<file path="config.mk">
export PLATFORM = ihp-sg13g2
export DESIGN_NAME = dmem_access_ctrl
export DESIGN_NICKNAME = d
export VERILOG_FILES = /design/src/rtl/dmem_access_ctrl.sv
export SDC_FILE = /design/constraint.sdc
export NUM_CORES = 1
export LEC_CHECK = 0
export ABC_CLOCK_PERIOD_IN_PS = 1200
export BUFFER_PORTS_ARGS = -buffer_cell sg13g2_buf_1
export CAP_MARGIN = 15
export CORE_UTILIZATION = 40
export DETAILED_ROUTE_END_ITERATION = 16
export PLACE_DENSITY = 0.85
export SYNTH_ARGS = -nofsm -noshare
export SYNTH_HDL_FRONTEND = slang
export SYNTH_SLANG_ARGS = --single-unit
</file>
<file path="constraint.sdc">
create_clock -name clk -period 1.2 [get_ports clk]
set_input_delay 0.06 -clock clk [delete_from_list [all_inputs] [get_ports clk]]
set_output_delay 0.06 -clock clk [all_outputs]
set_load 0.1 [all_outputs]
</file>
<file path="src/rtl/dmem_access_ctrl.sv">
// Arbiter/sequencer sharing the 128x32 data memory between the pipeline MEM
// stage (port A, priority) and a debug/loader port (port B). Writes are
// one-cycle dm_write pulses, each followed by a one-cycle recovery gap so the
// memory sees a fresh rising edge for every write.
module dmem_access_ctrl #(
    parameter int DEPTH    = 128,
    parameter int MAX_HOLD = 4
) (
    input  logic        clk,
    input  logic        rst,
    // port A: pipeline MEM stage
    input  logic        mem_read,
    input  logic        mem_write,
    input  logic [31:0] mem_addr,
    input  logic [31:0] mem_wdata,
    output logic [31:0] mem_rdata,
    output logic        mem_stall,
    // port B: debug/loader
    input  logic        dbg_req,
    input  logic        dbg_we,
    input  logic [31:0] dbg_addr,
    input  logic [31:0] dbg_wdata,
    output logic        dbg_gnt,
    output logic        dbg_rvalid,
    output logic [31:0] dbg_rdata,
    // memory side
    output logic        dm_read,
    output logic        dm_write,
    output logic [31:0] dm_addr,
    output logic [31:0] dm_wdata,
    input  logic [31:0] dm_rdata,
    // sticky error flag
    output logic        err_addr
);

    localparam int             CW       = $clog2(MAX_HOLD + 1);
    localparam logic [CW-1:0]  HOLD_MAX = CW'(MAX_HOLD);
    localparam logic [31:0]    DEPTH_W  = 32'(DEPTH);

    typedef enum logic {IDLE, WR_REC} state_t;

    state_t         state_q, state_d;
    logic [CW-1:0]  starve_q, starve_d;
    logic           rvalid_q, rvalid_d;
    logic [31:0]    rdata_q, rdata_d;
    logic           err_q, err_d;

    logic a_req;
    logic b_sel;

    assign a_req = mem_read | mem_write;
    // B wins when A is idle, or when it has been starved for MAX_HOLD cycles
    assign b_sel = dbg_req && (!a_req || (starve_q == HOLD_MAX));

    assign dbg_rvalid = rvalid_q;
    assign dbg_rdata  = rdata_q;
    assign err_addr   = err_q;

    // State, starvation counter, registered B read return and sticky error
    always_ff @(posedge clk or posedge rst) begin
        if (rst) begin
            state_q  <= IDLE;
            starve_q <= '0;
            rvalid_q <= 1'b0;
            rdata_q  <= '0;
            err_q    <= 1'b0;
        end else begin
            state_q  <= state_d;
            starve_q <= starve_d;
            rvalid_q <= rvalid_d;
            rdata_q  <= rdata_d;
            err_q    <= err_d;
        end
    end

    // Arbitration, memory command generation and next-state logic
    always_comb begin
        state_d   = state_q;
        rvalid_d  = 1'b0;
        rdata_d   = rdata_q;
        err_d     = err_q;
        dm_read   = 1'b0;
        dm_write  = 1'b0;
        dm_addr   = '0;
        dm_wdata  = '0;
        mem_rdata = '0;
        mem_stall = 1'b0;
        dbg_gnt   = 1'b0;

        case (state_q)
            WR_REC: begin
                // write recovery gap: memory idle, A held off
                mem_stall = a_req;
                state_d   = IDLE;
            end
            default: begin
                if (b_sel) begin
                    dbg_gnt   = 1'b1;
                    mem_stall = a_req;
                    if (dbg_addr >= DEPTH_W) begin
                        // out of range: consume the request, return zero on reads
                        err_d = 1'b1;
                        if (!dbg_we) begin
                            rvalid_d = 1'b1;
                            rdata_d  = '0;
                        end
                    end else if (dbg_we) begin
                        dm_write = 1'b1;
                        dm_addr  = dbg_addr;
                        dm_wdata = dbg_wdata;
                        state_d  = WR_REC;
                    end else begin
                        dm_read  = 1'b1;
                        dm_addr  = dbg_addr;
                        rvalid_d = 1'b1;
                        rdata_d  = dm_rdata;
                    end
                end else if (a_req) begin
                    if (mem_read && mem_write) begin
                        // conflicting request: dropped, flagged
                        err_d = 1'b1;
                    end else if (mem_addr >= DEPTH_W) begin
                        err_d = 1'b1;
                    end else if (mem_read) begin
                        dm_read   = 1'b1;
                        dm_addr   = mem_addr;
                        mem_rdata = dm_rdata;
                    end else begin
                        dm_write = 1'b1;
                        dm_addr  = mem_addr;
                        dm_wdata = mem_wdata;
                        state_d  = WR_REC;
                    end
                end
            end
        endcase

        // count cycles B waits; cleared by a grant or by B withdrawing
        if (dbg_req && !dbg_gnt)
            starve_d = (starve_q == HOLD_MAX) ? starve_q : starve_q + 1'b1;
        else
            starve_d = '0;
    end

endmodule

</file>
==> flow_metrics.env, run 1 <==
export IMPL_cap_violations=0
export IMPL_finalClockSkew_ns=0.00542
export IMPL_wl_metal4_um=1520
export IMPL_dpl_cell_area_um2=8790
export IMPL_hold_violations=0
export IMPL_num_io_pins=300
export IMPL_synth_seq_cells=38
export IMPL_ys_types=30
export IMPL_drc_errors=0
export IMPL_finalMaxSlewViolations=0
export IMPL_grt_pass1_wl_um=30800
export IMPL_path_class="register to output port"
export IMPL_grt_overflow_total=0
export IMPL_firstDrtPassIters=5
export IMPL_p_per_area_nw_per_um2=282
export IMPL_finalSetupViolCount=110
export IMPL_totalPowerFinal_w=0.00282
export IMPL_dp_hpwl_um=18000
export IMPL_nets=880
export IMPL_drive_gt1_frac=0.270
export IMPL_layout_commonest_cell="buf_1"
export IMPL_rows=29
export IMPL_p_leak_nw=293
export IMPL_critPathLaunchType="register"
export IMPL_arrival_ns=1.41
export IMPL_irDropWorstVdd_mv=3.78
export IMPL_synth_top_cell_by_area="dfrbpq_1"
export IMPL_min_path_type="primary input to register"
export IMPL_syn_to_final_growth_pct=93.6
export IMPL_wl_metal3_um=7870
export IMPL_drtIter0Drc=289
export IMPL_r2r_start="starve_q[2]"
export IMPL_violations="setup timing"
export IMPL_nFillCells=431
export IMPL_worstMarginPinSlew_ns=0.461
export IMPL_port_buffers=274
export IMPL_path_cells="nor2b_2, a21oi_2, nand2b_2, nand3_1, buf_4, buf_8, buf_8, o21ai_1, buf_8"
export IMPL_clkLatencyLatePin_ns=0.23
export IMPL_hold_start="dm_rdata[29]"
export IMPL_grt_setup_unrepaired="true"
export IMPL_crit_top_cell="buf_8"
export IMPL_cts_buffers=9
export IMPL_diodes=0
export IMPL_yosys_warnings=1
export IMPL_fin_ws_ns=-0.274
export IMPL_wl_metal2_um=13100
export IMPL_seq_area_frac_synth=0.360
export IMPL_core_area_um2=12400
export IMPL_final_cell_area_um2=10000
export IMPL_critPathMaxFanout=5
export IMPL_synthTopCellsByArea="dfrbpq_1 36%, and2_1 11%, nand4_1 8.6%"
export IMPL_grt_max_degree=9
export IMPL_hold_buffers=0
export IMPL_crit_path_max_incr_delay_ns=0.18
export IMPL_slowest_stage="dfrbpq_1"
export IMPL_vias_per_cell=5.78
export IMPL_syn_inst=366
export IMPL_start_util=0.416
export IMPL_die_area_um2=22100
export IMPL_startpoint="starve_q[2]"
export IMPL_wl_um=22500
export IMPL_grt_pass1_vias=4022
export IMPL_die_y_um=149
export IMPL_required_ns=1.14
export IMPL_period_share=1.23
export IMPL_syn_area_um2=5170
export IMPL_wl_per_cell_um=31.5
export IMPL_nWellTaps=0
export IMPL_cts_sinks=38
export IMPL_cts_root_buffer_cell="buf_4"
export IMPL_die_x_um=149
export IMPL_mostFrequentLayoutCells="243 x buf_1, 90 x buf_8, 41 x nand4_1"
export IMPL_antenna_found_initial=0
export IMPL_post_route_min_period_ns=1.47
export IMPL_cts_path_max_buffers=2
export IMPL_synth_avg_cell_area_um2=14.1
export IMPL_fmax_ghz=0.679
export IMPL_gp_congestion=0.619
export IMPL_relSlewSlack=0.816
export IMPL_drv_fanout=0
export IMPL_multi_input_area_um2=2750
export IMPL_dr_total_vias=4124
export IMPL_ff_latch_area_um2=1860
export IMPL_antenna_left=0
export IMPL_clkTransAtPathRegs_ns=0.04
export IMPL_critPathCaptureType="output port"
export IMPL_grt_use_total=0.126
export IMPL_synth_top_area_frac=0.360
export IMPL_run_status="finished, violations left"
export IMPL_h_tree_depth=3
export IMPL_tritoncts="done"
power breakdown:
part / switching (W) / total (W) / internal [W]
clock network: 0.000294 / 0.000574 / 0.000280
registers: 0.00000232 / 0.00171 / 0.00171
logic: 0.000340 / 0.000532 / 0.000192
cells in the mapped netlist, drive strengths merged:
cell type and n:
buf 60, nand2b 1, a21oi 10, and2 64, and4 1, nand2 34, xnor2 1, nor3 4
a21o 33, xor2 1, nand3 13, o21ai 33, nor2 8, a221oi 1, nor4 10, inv 5
or2 2, nand4 41, nor2b 4, dfrbpq 38, tielo 1, or4 1
what timing repair did:
action	CTS	global route
endpoints found under the setup margin	76	109
resized for setup	39	44
setup buffers	17	15
pin swaps	38	24
per-stage QoR:
step	util	setup slack (ns)	setup TNS [ns]	cells	hold WS, ns
6_report	0.806	-0.274	-24.58	714	0.0266
5_1_grt	0.806	-0.388	-35.40	714	0.00791
4_1_cts	0.760	-0.248	-19.13	705	0.0133
3_5_place_dp	0.708	-0.211	-5.03	677	0.259
3_3_place_gp	0.707	-0.0400	-0.846	676	0.256
2_1_floorplan	-	-0.370	-12.01	390	0.180
final cells by class:
class,instances,area share
timing repair buffer,373,0.504
multi-input combinational,262,0.275
sequential,38,0.186
tie,25,0.0181
clock buffer,9,0.0131
inverter,5,0.00272
clock inverter,2,0.00109
critical path, delay by kind of cell (launching register included):
kind	cells	cell delay, ns
buffers and inverters	4	0.45
AND/OR/NAND/NOR	3	0.32
flip-flops	1	0.18
AO/OA/AOI/OAI	2	0.25
registers in the layout, summed over array words and instances (netlist names):
register	flops
dbg_rdata	32
dbg_rvalid	1
err_addr	1
starve_q	3
state_q	1
layer usage:
metal,vias to the layer above,share of wire,global-route usage
Metal5,-,0,0
Metal4,0,0.067,0.0125
Metal3,213,0.35,0.156
Metal2,1944,0.58,0.362
Metal1,1967,-,-
worst paths after layout:
check                           depth (start not counted)             to  slack (ns)
worst max register to register                         12  dbg_rdata[12]       -0.26
worst min-delay path                                    2  dbg_rdata[29]        0.03
max in group asynchronous                               3   dbg_rdata[2]        0.76
min in group asynchronous                               2   dbg_rdata[8]        0.14
worst min register to register                          1       err_addr        0.29
worst max-delay path                                    9   dm_wdata[31]       -0.27
kinds of logic (layout without fill, tap and decap cells):
family | Yosys count | after routing | share of synthesized area
AOI/OAI and AO/OA | 77 | 77 | 0.160
xor gates and xnor gates | 2 | 2 | 0.00562
buffers and inverters | 65 | 389 | 0.129
DFF | 38 | 38 | 0.360
other | 1 | 25 | 0.00140
and+or+nand+nor | 183 | 183 | 0.343
Note: power is estimated with default switching activity, not from simulation.
==> run 2, diff against run 1 <==
--- a/config.mk
+++ b/config.mk
@@ -8,9 +8,10 @@
 export ABC_CLOCK_PERIOD_IN_PS = 1200
 export BUFFER_PORTS_ARGS = -buffer_cell sg13g2_buf_1
 export CAP_MARGIN = 15
-export CORE_UTILIZATION = 40
+export CORE_UTILIZATION = 41
+export CTS_BUF_LIST = sg13g2_buf_4 sg13g2_buf_8
 export DETAILED_ROUTE_END_ITERATION = 16
-export PLACE_DENSITY = 0.85
+export PLACE_DENSITY = 0.87
 export SYNTH_ARGS = -nofsm -noshare
 export SYNTH_HDL_FRONTEND = slang
 export SYNTH_SLANG_ARGS = --single-unit
==> run 2 against run 1 <==
  * The flow still finishes with violations (setup timing)
  * Count of clock-buffer cells in the layout unchanged
  * Hold slack better by 0.0098 ns
  * Register-to-register slack improved by 0.02 ns
  * Fmax down 0.12%
  * Core utilization grew 0.36 points
  * Global-route usage up 0.67 points
  * Combinational power is 3.8% lower
  * Critical endpoint is now dm_wdata[23]
==> flow_metrics.env, run 2 (same netlist as run 1, synthesis figures left out) <==
export IMPL_run_status="finished, violations left"
export IMPL_violations="setup timing"
export IMPL_cts_sinks=38
export IMPL_gp_congestion=0.621
export IMPL_critPathLaunchType="register"
export IMPL_drc_errors=0
export IMPL_cap_violations=0
export IMPL_relSlewSlack=0.820
export IMPL_antenna_left=0
export IMPL_crit_top_cell="buf_8"
export IMPL_wl_um=23300
export IMPL_slowest_stage="dfrbpq_1"
export IMPL_drive_gt1_frac=0.277
export IMPL_cp_endpoint="dm_wdata[23]"
export IMPL_die_y_um=147
export IMPL_rows=29
export IMPL_finalSetupViolCount=75
export IMPL_arrival_ns=1.42
export IMPL_startpoint="starve_q[2]"
export IMPL_nWellTaps=0
export IMPL_layout_commonest_cell="buf_1"
export IMPL_min_path_type="primary input to register"
export IMPL_worstMarginPinSlew_ns=0.452
export IMPL_stdcell_count=708
export IMPL_wl_metal4_um=1940
export IMPL_drtIter0Drc=377
export IMPL_antenna_found_initial=0
export IMPL_critPathCaptureType="output port"
export IMPL_placedCellCount=677
export IMPL_grt_overflow_total=0
export IMPL_dr_total_vias=4243
export IMPL_dpl_cell_area_um2=8790
export IMPL_rr_worst_depth=15
export IMPL_cts_root_buffer_cell="buf_4"
export IMPL_largest_register_ffs=32
export IMPL_cts_buffers=9
export IMPL_critPathMaxFanout=7
export IMPL_path_cells="nor2b_2, a21oi_2, nand2b_2, nand3_1, buf_8, buf_8, o21ai_1, buf_8"
export IMPL_path_class="register to output port"
export IMPL_fin_ws_ns=-0.275
export IMPL_timing_rr_end="err_addr"
export IMPL_diodes=0
export IMPL_hold_buffers=0
export IMPL_start_util=0.421
export IMPL_finalSetupTns_ns=-14.39
export IMPL_dp_hpwl_um=18500
export IMPL_fmax_ghz=0.678
export IMPL_finalClockSkew_ns=0.00630
export IMPL_syn_to_final_growth_pct=92.0
export IMPL_h_tree_depth=3
export IMPL_required_ns=1.14
export IMPL_grt_use_total=0.133
export IMPL_tritoncts="done"
export IMPL_path_depth=8
export IMPL_p_leak_nw=283
export IMPL_wl_metal2_um=13100
export IMPL_firstDrtPassIters=5
export IMPL_cts_path_max_buffers=2
export IMPL_finalMaxSlewViolations=0
export IMPL_grt_setup_unrepaired="true"
export IMPL_num_io_pins=300
export IMPL_critPathTopFamily="buffers and inverters"
export IMPL_ff2ff_setup_slack_ns=-0.24
export IMPL_clkTransAtPathRegs_ns=0.04
export IMPL_pre_cts_ws_ns=-0.167
export IMPL_vias_per_cell=5.99
export IMPL_hold_violations=0
export IMPL_drv_fanout=0
export IMPL_port_buffers=274
export IMPL_r2r_start="starve_q[2]"
export IMPL_grt_pass1_vias=4030
export IMPL_post_route_min_period_ns=1.48
export IMPL_grt_pass1_wl_um=32000
export IMPL_core_area_um2=12300
export IMPL_die_area_um2=21700
export IMPL_wl_per_cell_um=32.9
export IMPL_grt_max_degree=9
export IMPL_crit_path_max_incr_delay_ns=0.18
export IMPL_period_share=1.23
export IMPL_cp_buffers_inverters=3
export IMPL_p_per_area_nw_per_um2=282
export IMPL_hold_start="dm_rdata[4]"
export IMPL_irDropWorstVdd_mv=5.01
export IMPL_mostFrequentLayoutCells="237 x buf_1, 98 x buf_8, 41 x nand4_1"
export IMPL_nets=874
export IMPL_clkLatencyLatePin_ns=0.22
export IMPL_die_x_um=147
export IMPL_final_cell_area_um2=9920
export IMPL_wl_metal3_um=8230
-- run 2: timing repair --
| item | 4_1_cts | 5_1_grt |
|---|---|---|
| pin swaps | 42 | 18 |
| resized for setup | 48 | 44 |
| endpoints found under the setup margin | 90 | 106 |
| setup buffers | 23 | 3 |
-- run 2: per-stage QoR --
stage               hold slack, ns  power (W)  utilization
floorplan                    0.180    0.00200            -
global placement             0.257    0.00216        0.717
detailed placement           0.258    0.00218        0.717
CTS                         0.0317    0.00276        0.778
global route                0.0227    0.00288        0.809
finish                      0.0364    0.00280        0.809
-- run 2: worst reg2reg max path, delay by kind of cell (launching register included) --
family	cells	stage delay, ns
AO/OA/AOI/OAI	2	0.22
buffers and inverters	10	0.64
flip-flops	1	0.18
AND/OR/NAND/NOR	3	0.29
-- run 2: how the worst min path moves through the flow --
stage / end / slack [ns] / cells past startpoint
after CTS: dbg_rdata[4] / 0.03 / 2
final: dbg_rdata[4] / 0.04 / 2
after floorplan: starve_q[0] / 0.18 / 2
after detailed placement: dbg_rdata[4] / 0.26 / 2
after global routing: dbg_rdata[2] / 0.02 / 2
after global placement: dbg_rdata[30] / 0.26 / 2
-- run 2: where the power goes --
group / total [W] / internal, W / switching (W)
clock: 0.000573 / 0.000280 / 0.000293
combinational: 0.000512 / 0.000172 / 0.000340
sequential: 0.00172 / 0.00171 / 0.00000311
total: 0.00280 / 0.00217 / 0.000636
-- run 2: layout make-up --
class                           instances  area (um^2)
Multi-Input combinational cell        262         2750
Sequential cell                        38         1860
Clock inverter                          2         10.9
Fill cell                             444         2340
Tie cell                               25          181
Timing Repair Buffer                  367         4960
Clock buffer                            9          131
Inverter                                5         27.2
-- run 2: per-layer routing --
metal | GRT usage | part of all wire | up-vias
Metal1 | - | - | 1947
Metal2 | 0.380 | 0.56 | 1979
Metal3 | 0.166 | 0.35 | 311
Metal4 | 0.0143 | 0.083 | 6
Metal5 | 0 | 0.0015 | -
